==> config.mk <==
export PLATFORM = ihp-sg13g2
export DESIGN_NAME = decode_issue
export DESIGN_NICKNAME = d
export VERILOG_FILES = /design/src/rtl/decode_issue.sv
export SDC_FILE = /design/constraint.sdc
export NUM_CORES = 2
export LEC_CHECK = 0
export ABC_CLOCK_PERIOD_IN_PS = 4000
export BUFFER_PORTS_ARGS = -buffer_cell sg13g2_buf_2
export CAP_MARGIN = 20
export CORE_MARGIN = 20
export CORE_UTILIZATION = 25
export CTS_BUF_LIST = sg13g2_buf_8
export CTS_CLUSTER_DIAMETER = 30
export DETAILED_ROUTE_END_ITERATION = 10
export GPL_ROUTABILITY_DRIVEN = 0
export GPL_TIMING_DRIVEN = 0
export PLACE_DENSITY = 0.37
export SYNTH_ARGS = -nofsm -noshare
export SYNTH_HDL_FRONTEND = slang
export SYNTH_SLANG_ARGS = --single-unit
==> constraint.sdc <==
create_clock -name clk_i -period 4 [get_ports clk_i]
set_clock_uncertainty 0.1 [all_clocks]
set_input_delay 0 -clock clk_i [delete_from_list [all_inputs] [get_ports clk_i]]
set_output_delay 0 -clock clk_i [all_outputs]
set_load 0.01 [all_outputs]
==> src/rtl/decode_issue.sv <==
// decode_issue: decode/issue stage ahead of the integer ALU.
// Register file with writeback bypass, RAW/WAW scoreboard and a one-entry issue register.
module decode_issue #(
    parameter int XLEN  = 32,
    parameter int NREGS = 32
) (
    input  logic            clk_i,
    input  logic            rsn_i,
    input  logic            fetch_valid_i,
    input  logic [XLEN-1:0] fetch_pc_i,
    input  logic [31:0]     fetch_instr_i,
    output logic            fetch_ready_o,
    output logic            alu_valid_o,
    input  logic            alu_ready_i,
    output logic [XLEN-1:0] alu_pc_o,
    output logic [31:0]     alu_instr_o,
    output logic [XLEN-1:0] alu_data_a_o,
    output logic [XLEN-1:0] alu_data_b_o,
    output logic [4:0]      alu_rd_o,
    output logic            alu_wb_en_o,
    output logic            alu_illegal_o,
    input  logic            wb_valid_i,
    input  logic [4:0]      wb_rd_i,
    input  logic [XLEN-1:0] wb_data_i,
    input  logic            flush_i
);

    localparam logic [6:0] OP_REG    = 7'b0110011;
    localparam logic [6:0] OP_IMM    = 7'b0010011;
    localparam logic [6:0] OP_LOAD   = 7'b0000011;
    localparam logic [6:0] OP_STORE  = 7'b0100011;
    localparam logic [6:0] OP_BRANCH = 7'b1100011;
    localparam logic [6:0] OP_SYSTEM = 7'b1110011;
    localparam logic [6:0] OP_JAL    = 7'b1101111;

    logic [XLEN-1:0]  rf_r [NREGS];
    logic [NREGS-1:0] pending_r;
    logic [NREGS-1:0] pending_nxt_s;
    logic [NREGS-1:0] set_vec_s;
    logic [NREGS-1:0] clr_vec_s;

    logic             alu_valid_r;
    logic [XLEN-1:0]  alu_pc_r;
    logic [31:0]      alu_instr_r;
    logic [XLEN-1:0]  alu_data_a_r;
    logic [XLEN-1:0]  alu_data_b_r;
    logic [4:0]       alu_rd_r;
    logic             alu_wb_en_r;
    logic             alu_illegal_r;

    logic [6:0]       opcode_s;
    logic [4:0]       rs1_s;
    logic [4:0]       rs2_s;
    logic [4:0]       rd_s;
    logic             uses_rs1_s;
    logic             uses_rs2_s;
    logic             writes_rd_s;
    logic             illegal_s;
    logic             wb_en_s;
    logic             hazard_s;
    logic             fetch_ready_s;
    logic             accept_s;
    logic [XLEN-1:0]  data_a_s;
    logic [XLEN-1:0]  data_b_s;

    // A pending register stops being busy in the very cycle its writeback arrives.
    function automatic logic reg_busy(
        input logic [NREGS-1:0] pend,
        input logic [4:0]       r,
        input logic             wv,
        input logic [4:0]       wr
    );
        return pend[r] && !(wv && (wr == r));
    endfunction

    function automatic logic [XLEN-1:0] read_operand(
        input logic [4:0]      r,
        input logic [XLEN-1:0] rf_val,
        input logic            wv,
        input logic [4:0]      wr,
        input logic [XLEN-1:0] wd
    );
        logic [XLEN-1:0] val;
        if (r == 5'd0) begin
            val = '0;
        end else if (wv && (wr == r)) begin
            val = wd;
        end else begin
            val = rf_val;
        end
        return val;
    endfunction

    assign opcode_s = fetch_instr_i[6:0];
    assign rs1_s    = fetch_instr_i[19:15];
    assign rs2_s    = fetch_instr_i[24:20];
    assign rd_s     = fetch_instr_i[11:7];

    // Opcode class decode
    always_comb begin
        uses_rs1_s  = 1'b0;
        uses_rs2_s  = 1'b0;
        writes_rd_s = 1'b0;
        illegal_s   = 1'b0;
        case (opcode_s)
            OP_REG: begin
                uses_rs1_s  = 1'b1;
                uses_rs2_s  = 1'b1;
                writes_rd_s = 1'b1;
            end
            OP_IMM, OP_LOAD: begin
                uses_rs1_s  = 1'b1;
                writes_rd_s = 1'b1;
            end
            OP_STORE, OP_BRANCH: begin
                uses_rs1_s = 1'b1;
                uses_rs2_s = 1'b1;
            end
            OP_SYSTEM: begin
                uses_rs1_s = 1'b1;
            end
            OP_JAL: begin
                writes_rd_s = 1'b1;
            end
            default: begin
                illegal_s = 1'b1;
            end
        endcase
    end

    assign wb_en_s = writes_rd_s && (rd_s != 5'd0);

    // Hazard detection, handshake and operand selection
    always_comb begin
        hazard_s = (uses_rs1_s  && reg_busy(pending_r, rs1_s, wb_valid_i, wb_rd_i)) ||
                   (uses_rs2_s  && reg_busy(pending_r, rs2_s, wb_valid_i, wb_rd_i)) ||
                   (writes_rd_s && reg_busy(pending_r, rd_s,  wb_valid_i, wb_rd_i));
        fetch_ready_s = !rsn_i && (!alu_valid_r || alu_ready_i) && !hazard_s && !flush_i;
        accept_s      = fetch_valid_i && fetch_ready_s;
        if (uses_rs1_s) begin
            data_a_s = read_operand(rs1_s, rf_r[rs1_s], wb_valid_i, wb_rd_i, wb_data_i);
        end else begin
            data_a_s = '0;
        end
        if (uses_rs2_s) begin
            data_b_s = read_operand(rs2_s, rf_r[rs2_s], wb_valid_i, wb_rd_i, wb_data_i);
        end else begin
            data_b_s = '0;
        end
    end

    // Scoreboard next state: a new issue to r wins over any clear of r in the same cycle
    always_comb begin
        set_vec_s = '0;
        clr_vec_s = '0;
        if (accept_s && wb_en_s) begin
            set_vec_s[rd_s] = 1'b1;
        end else begin
            set_vec_s = '0;
        end
        if (wb_valid_i && (wb_rd_i != 5'd0)) begin
            clr_vec_s[wb_rd_i] = 1'b1;
        end else begin
            clr_vec_s[0] = 1'b0;
        end
        if (flush_i && alu_valid_r && alu_wb_en_r) begin
            clr_vec_s[alu_rd_r] = 1'b1;
        end else begin
            clr_vec_s[0] = 1'b0;
        end
        pending_nxt_s    = (pending_r & ~clr_vec_s) | set_vec_s;
        pending_nxt_s[0] = 1'b0;
    end

    // Scoreboard register
    always_ff @(posedge clk_i) begin
        if (rsn_i) begin
            pending_r <= '0;
        end else begin
            pending_r <= pending_nxt_s;
        end
    end

    // Architectural register file, written from the writeback port
    always_ff @(posedge clk_i) begin
        if (rsn_i) begin
            for (int i = 0; i < NREGS; i++) begin
                rf_r[i] <= '0;
            end
        end else if (wb_valid_i && (wb_rd_i != 5'd0)) begin
            rf_r[wb_rd_i] <= wb_data_i;
        end
    end

    // Issue register: flush drops, accept loads, consume empties, otherwise hold
    always_ff @(posedge clk_i) begin
        if (rsn_i) begin
            alu_valid_r   <= 1'b0;
            alu_pc_r      <= '0;
            alu_instr_r   <= 32'd0;
            alu_data_a_r  <= '0;
            alu_data_b_r  <= '0;
            alu_rd_r      <= 5'd0;
            alu_wb_en_r   <= 1'b0;
            alu_illegal_r <= 1'b0;
        end else if (flush_i) begin
            alu_valid_r <= 1'b0;
        end else if (accept_s) begin
            alu_valid_r   <= 1'b1;
            alu_pc_r      <= fetch_pc_i;
            alu_instr_r   <= fetch_instr_i;
            alu_data_a_r  <= data_a_s;
            alu_data_b_r  <= data_b_s;
            alu_rd_r      <= rd_s;
            alu_wb_en_r   <= wb_en_s;
            alu_illegal_r <= illegal_s;
        end else if (alu_ready_i) begin
            alu_valid_r <= 1'b0;
        end
    end

    assign fetch_ready_o = fetch_ready_s;
    assign alu_valid_o   = alu_valid_r;
    assign alu_pc_o      = alu_pc_r;
    assign alu_instr_o   = alu_instr_r;
    assign alu_data_a_o  = alu_data_a_r;
    assign alu_data_b_o  = alu_data_b_r;
    assign alu_rd_o      = alu_rd_r;
    assign alu_wb_en_o   = alu_wb_en_r;
    assign alu_illegal_o = alu_illegal_r;

    decode_issue_chk #(.NREGS(NREGS)) u_chk (
        .clk         (clk_i),
        .rst         (rsn_i),
        .pending     (pending_r),
        .fetch_ready (fetch_ready_s),
        .alu_valid   (alu_valid_r),
        .alu_rd      (alu_rd_r),
        .alu_wb_en   (alu_wb_en_r),
        .alu_illegal (alu_illegal_r)
    );

endmodule

// decode_issue_chk: structural invariants of the issue stage.
module decode_issue_chk #(
    parameter int NREGS = 32
) (
    input logic             clk,
    input logic             rst,
    input logic [NREGS-1:0] pending,
    input logic             fetch_ready,
    input logic             alu_valid,
    input logic [4:0]       alu_rd,
    input logic             alu_wb_en,
    input logic             alu_illegal
);

    // Invariants sampled on every rising edge
    always @(posedge clk) begin
        assert (!(rst && fetch_ready)) else $error("decode_issue: ready asserted in reset");
        if (!rst) begin
            assert (!pending[0]) else $error("decode_issue: x0 marked pending");
            assert (!(alu_illegal && alu_wb_en)) else $error("decode_issue: illegal op writes rd");
            assert (!(alu_valid && alu_wb_en && (alu_rd == 5'd0)))
                else $error("decode_issue: write enable on x0");
        end
    end

endmodule

# Word-level counts from Yosys, hierarchy flattened
# Memories as Yosys holds them, arrays and structs flattened.
# Cells that the tools add are included.
[word_totals]
reg_bits = 168
mem_bits_rw = 1024
inputBits = 107
out_inout_bits = 137
wordCells = 114
mem_count = 1
[memory_table]
columns = ["memory", "words", "word_bits", "rd", "rd_ports_with_merged_regs", "write_ports", "line", "source"]
rows = [
  ["rf_r", 32, 32, 2, 0, 32, "36", "logic [XLEN-1:0] rf_r [NREGS];"],
]
[op_classes]
n_lt_le_gt_ge = 8
n_eq_ne = 10
muxes = 37
bitwise = 5
n_reduce_logical = 43
[op_table]
columns = ["cell", "count"]
rows = [
  ["32-bit 2-to-1 mux", 8],
  ["32-bit bitwise OR", 2],
  ["31-bit 2-to-1 mux", 2],
  ["32-bit bitwise AND", 1],
  ["32-bit inverter", 1],
  ["32-bit OR reduction", 1],
  ["5-bit by 6-bit less-than comparator with 1-bit output, second input constant", 5],
  ["7-bit == test, second input constant", 3],
  ["1-bit logical AND", 21],
  ["1-bit 2-to-1 mux", 20],
  ["1-bit binary-select mux with 5-bit select", 3],
  ["1-bit demux with 5-bit select", 3],
  ["5-bit == test", 3],
  ["5-bit by 1-bit greater-or-equal comparator with 1-bit output, second input constant", 3],
  ["7-bit by 6-bit == test with 1-bit output, second input constant", 2],
  ["5-bit logical NOT", 2],
  ["5-bit nonzero test", 2],
  ["7-bit by 2-bit == test with 1-bit output, second input constant", 1],
  ["7-bit by 5-bit == test with 1-bit output, second input constant", 1],
  ["1-bit logical NOT", 7],
  ["7-bit OR reduction", 1],
  ["6-bit OR reduction", 1],
  ["5-bit 2-to-1 mux", 1],
  ["4-bit OR reduction", 1],
  ["other kinds (6)", 8],
]

# Logic depth before layout (Yosys ltp)
[logic_depth]
depth_word = 14
depth_mapped = 14
depth_no_buf = 7

# Worst setup path after synthesis
# No wires, ideal clock.
[synth_timing]
path_type = "input to register"
from = "input port fetch_instr_i[17]"
to = "register alu_data_a_r[0], in the netlist alu_data_a_o[0]"
setup_time_ns = 0.118
arrival_ns = 1.395
t_required_ns = 3.782
setup_slack_ns = 2.387
cell_stages = 12
n_path_buf = 6
path_cell_list = "buf_2 > buf_8 > mux4_1 > mux2_1 > or4_1 > and4_1 > buf_2 > or4_1 > buf_8 > buf_16 > buf_16 > mux2_1"
[synth_between]
elab_chain_len = 12
elab_cells_between_ends = 19
cone_classes = "eq/ne (1); mux (5); reduce/logical (12); memory (1)"
[synth_lines]
columns = ["element", "line", "source"]
rows = [
  ["from (decl)", "11", "input logic [31:0] fetch_instr_i,"],
  ["branches (longest 12 deep; another with 1-bit binary-select mux with 5-bit select)", "n/a", ""],
  ["to (signal assigned)", "212", "alu_data_a_r <= data_a_s;"],
  ["to (decl)", "45", "logic [XLEN-1:0] alu_data_a_r;"],
]
# Several ways; the timed one is not identified. The select of a mux whose other input is x is not followed.
# A chain may end at the register's enable or synchronous reset.

# Final worst setup path
[layout_timing]
from = "input port fetch_instr_i[20]"
to = "register alu_data_b_r[24], in the netlist alu_data_b_o[24]"
[layout_between]
elab_chain_len = 12
elab_cells_between_ends = 19
cone_classes = "eq/ne (1); mux (5); reduce/logical (12); memory (1)"
[layout_lines]
columns = ["element", "line", "source"]
rows = [
  ["branches (longest 12 deep; another with 1-bit binary-select mux with 5-bit select)", "n/a", ""],
  ["to (signal assigned)", "213", "alu_data_b_r <= data_b_s;"],
  ["to (decl)", "46", "logic [XLEN-1:0] alu_data_b_r;"],
]
# Several ways; the timed one is not identified. The select of a mux whose other input is x is not followed.

==> impl_metrics.csv <==
group,metric,value,unit
power_and_ir_drop,finalPower,0.0372,W
worst_setup_path,rr_worst_depth,11,
timing,period_share,110,%
floorplan,dieHeight,736,um
timing,setup_violations,29,
grt,grt-ovfl-total,0,
place,placed_cell_area,136000,um^2
worst_setup_path,startpoint_type,"input port",
layout,n_fill_cell,31879,
power_and_ir_drop,p_leak,21000,nW
layout,final_cell_mix,"1522 x nand2_1, 1154 x dfrbpq_1, 1154 x tiehi",
timing,hold_ws,0.121,ns
synth,synth_area_leaders,"dfrbpq_1 47%, mux4_1 13%, nand2_1 9.1%, a21oi_1 4.9%, mux2_1 4.9%",
worst_setup_path,critPathKind,"in2reg",
timing,fanout_violations,5,
layout,fin_util,32.5,%
floorplan,fp.coreArea,481000,um^2
floorplan,start_util,25.2,%
grt,grt_pass1_vias,64811,
timing,final-hold-violation-count,0,
place,portBuffers,189,
floorplan,io_pins,244,
worst_setup_path,r2r-start,"pending_r[21]",
grt,grt_max_degree,17,
cts,h-tree-depth,7,
layout,drive_above_1_share,14.0,%
layout,fin_area,156000,um^2
grt,antenna_found_initial,54,
timing,worst-slew-pin-transition,1.02,ns
place,hpwl,581,mm
timing,relSlewSlack,59.1,%
run_status,violations,"fanout limit, setup timing",
floorplan,design.die.area,541000,um^2
grt,grt_pass1_wl,864,mm
route,drt-initial-drc-count,9381,
layout,nNetsFinal,9720,
worst_setup_path,required,4.33,ns
cts,cts_tree,"done",
cts,clock-sinks,1154,
synth,yosysTopAreaCell,"dfrbpq_1",
synth,synth_top_area_share,46.7,%
worst_setup_path,rrSetupSlack,0.90,ns
route,ant_nets,0,
synth,seq_area_frac_synth,46.7,%
timing,finalMaxSlewViolations,0,
synth,synth_cell_type_count,38,
run,maxCapViolCount,0,
power_and_ir_drop,powerDensity,238,nW/um^2
timing,fin_tns_setup,-2.92,ns
route,vias,70704,
grt,grt_use_total,16.2,%
route,wl_per_cell,71.2,um
cts,cts_made_buffers,611,
synth,netlist_area,121000,um^2
synth,postSynthAreaPerCell,17.7,um^2
synth,synth_warnings,1,
synth,syn_inst,6838,
cts,clkLatencyLatePin,0.58,ns
route,viasPerCell,7.13,
route,drc_errors,0,
route,wl,706,mm
floorplan,taps,0,
floorplan,die_x,736,um
cts,cts.clk_slew.worst_paths,0.02,ns
hold_path,hold_start,"wb_data_i[25]",
layout,layout_commonest_cell,"nand2_1",
route,first_pass_iters,5,
worst_setup_path,r2r_end,"alu_instr_o[6]",
power_and_ir_drop,ir_drop,8460,uV
timing,layout_setup_ws,-0.389,ns
cts,cts.path.max_buffers,4,
hold_path,hold_path_end,"rf_r[31][25]",
worst_setup_path,endpoint_kind,"flop",
worst_setup_path,crit_arrival,4.72,ns
worst_setup_path,crit_path_max_fanout,8,
timing,max_freq,228,MHz
timing,fin_crit,4.39,ns
floorplan,rows,183,
layout,synthToLayoutAreaGrowth,29.1,%
hold_path,holdPathStages,4,
hold_path,hp-class,"in2reg",
run_status,outcome,"finished with violations",
synth,ys_seq_elements,1154,
timing,rsz0062_at_grt,"no",
cts,cts.root.buffer_cell,"buf_8",
==> per-layer routing <==
layer | up-vias | wire [um] | track usage (%)
Metal5 | - | 21000 | 1.28
Metal1 | 30079 | - | -
Metal2 | 34858 | 279000 | 32.7
Metal4 | 671 | 85600 | 4.27
Metal3 | 5096 | 321000 | 27.2
==> state kept, by name, indices dropped and copies added (netlist names) <==
register / cells
rf_r: 992
alu_data_b_o: 32
alu_valid_o: 1
alu_instr_o: 32
alu_wb_en_o: 1
alu_pc_o: 32
pending_r: 31
alu_illegal_o: 1
alu_data_a_o: 32
==> Yosys cell counts <==
library cell,number
nand2_1,1522
dfrbpq_1,1154
a21oi_1,659
a22oi_1,438
buf_1,425
mux4_1,406
inv_1,352
mux2_1,328
buf_2,267
o21ai_1,214
nor2b_1,176
nand3_1,155
nand2b_1,133
nor2_1,118
a221oi_1,86
buf_4,74
nand4_1,73
nor3_1,51
buf_8,39
or2_1,33
and2_1,29
and3_1,20
nor4_1,13
buf_16,12
or3_1,10
a21o_1,9
xor2_1,9
xnor2_1,7
and4_1,6
nand3b_1,3
nor2b_2,3
nor3_2,3
nor4_2,3
or4_1,3
nor2_2,2
and3_2,1
inv_4,1
tiehi,1
==> what timing repair did <==
action,CTS,global route
endpoints found under the setup margin,55,8
hold buffers,177,2
pin swaps,2,2
resized for setup,46,7
hold endpoints to repair,435,2
setup buffers,0,0
gates cloned,0,0
==> final cells by class <==
| cell class | count | area [um^2] | share of cell area [%] |
|---|---|---|---|
| diodes | 26 | 142 | 0.0906 |
| plain buffers | 817 | 8050 | 5.15 |
| clock buffers | 664 | 15700 | 10.0 |
| clock inverters | 230 | 1370 | 0.874 |
| inverters | 353 | 1930 | 1.23 |
| multi-input cells | 4513 | 54600 | 34.9 |
| flip-flops and latches | 1154 | 56500 | 36.2 |
| tie cells | 1154 | 8380 | 5.36 |
| repair buffers | 1009 | 9640 | 6.17 |
==> power by group <==
part	switching, W	internal, W
sequential	0.0000660	0.0158
combinational	0.00219	0.00113
clock	0.00563	0.0123
==> metrics by stage <==
step / cells / setup slack [ns]
3_3_place_gp: 8180 / 0.386
6_report: 9920 / -0.389
2_1_floorplan: 7991 / 2.39
5_1_grt: 9894 / 0.0111
3_5_place_dp: 8821 / -2.39
4_1_cts: 9891 / -0.102
==> worst max-delay path by stage <==
stage                       from          endpoint  slack [ns]  cells past startpoint
4_1_cts        fetch_instr_i[15]  alu_data_a_o[21]       -0.10                     18
3_3_place_gp   fetch_instr_i[21]  alu_data_b_o[21]        0.39                     10
6_report       fetch_instr_i[20]  alu_data_b_o[24]       -0.39                     14
2_1_floorplan  fetch_instr_i[17]   alu_data_a_o[0]        2.39                     12
3_5_place_dp   fetch_instr_i[16]  alu_data_a_o[21]       -2.39                     18
5_1_grt        fetch_instr_i[16]  alu_data_a_o[21]        0.01                     18
==> logic make-up after synthesis <==
group	Yosys count	synth area share [%]
mux	734	17.7
other cells	1	0.00600
simple gates	2357	15.5
compound gates	1406	11.6
xor+xnor	16	0.192
flops	1154	46.7
buf+inv	1170	8.24
==> worst max-delay path, cell delays in order <==
cell,delay [ns]
buf_16,0.05
buf_1,0.29
buf_4,0.24
buf_1,0.34
buf_2,0.32
buf_1,0.62
buf_2,0.35
buf_2,0.40
buf_2,0.30
buf_2,0.49
nand2b_1,0.24
a221oi_1,0.46
nor4_2,0.37
mux2_1,0.18
No activity file was read; power rests on OpenSTA's default activity.
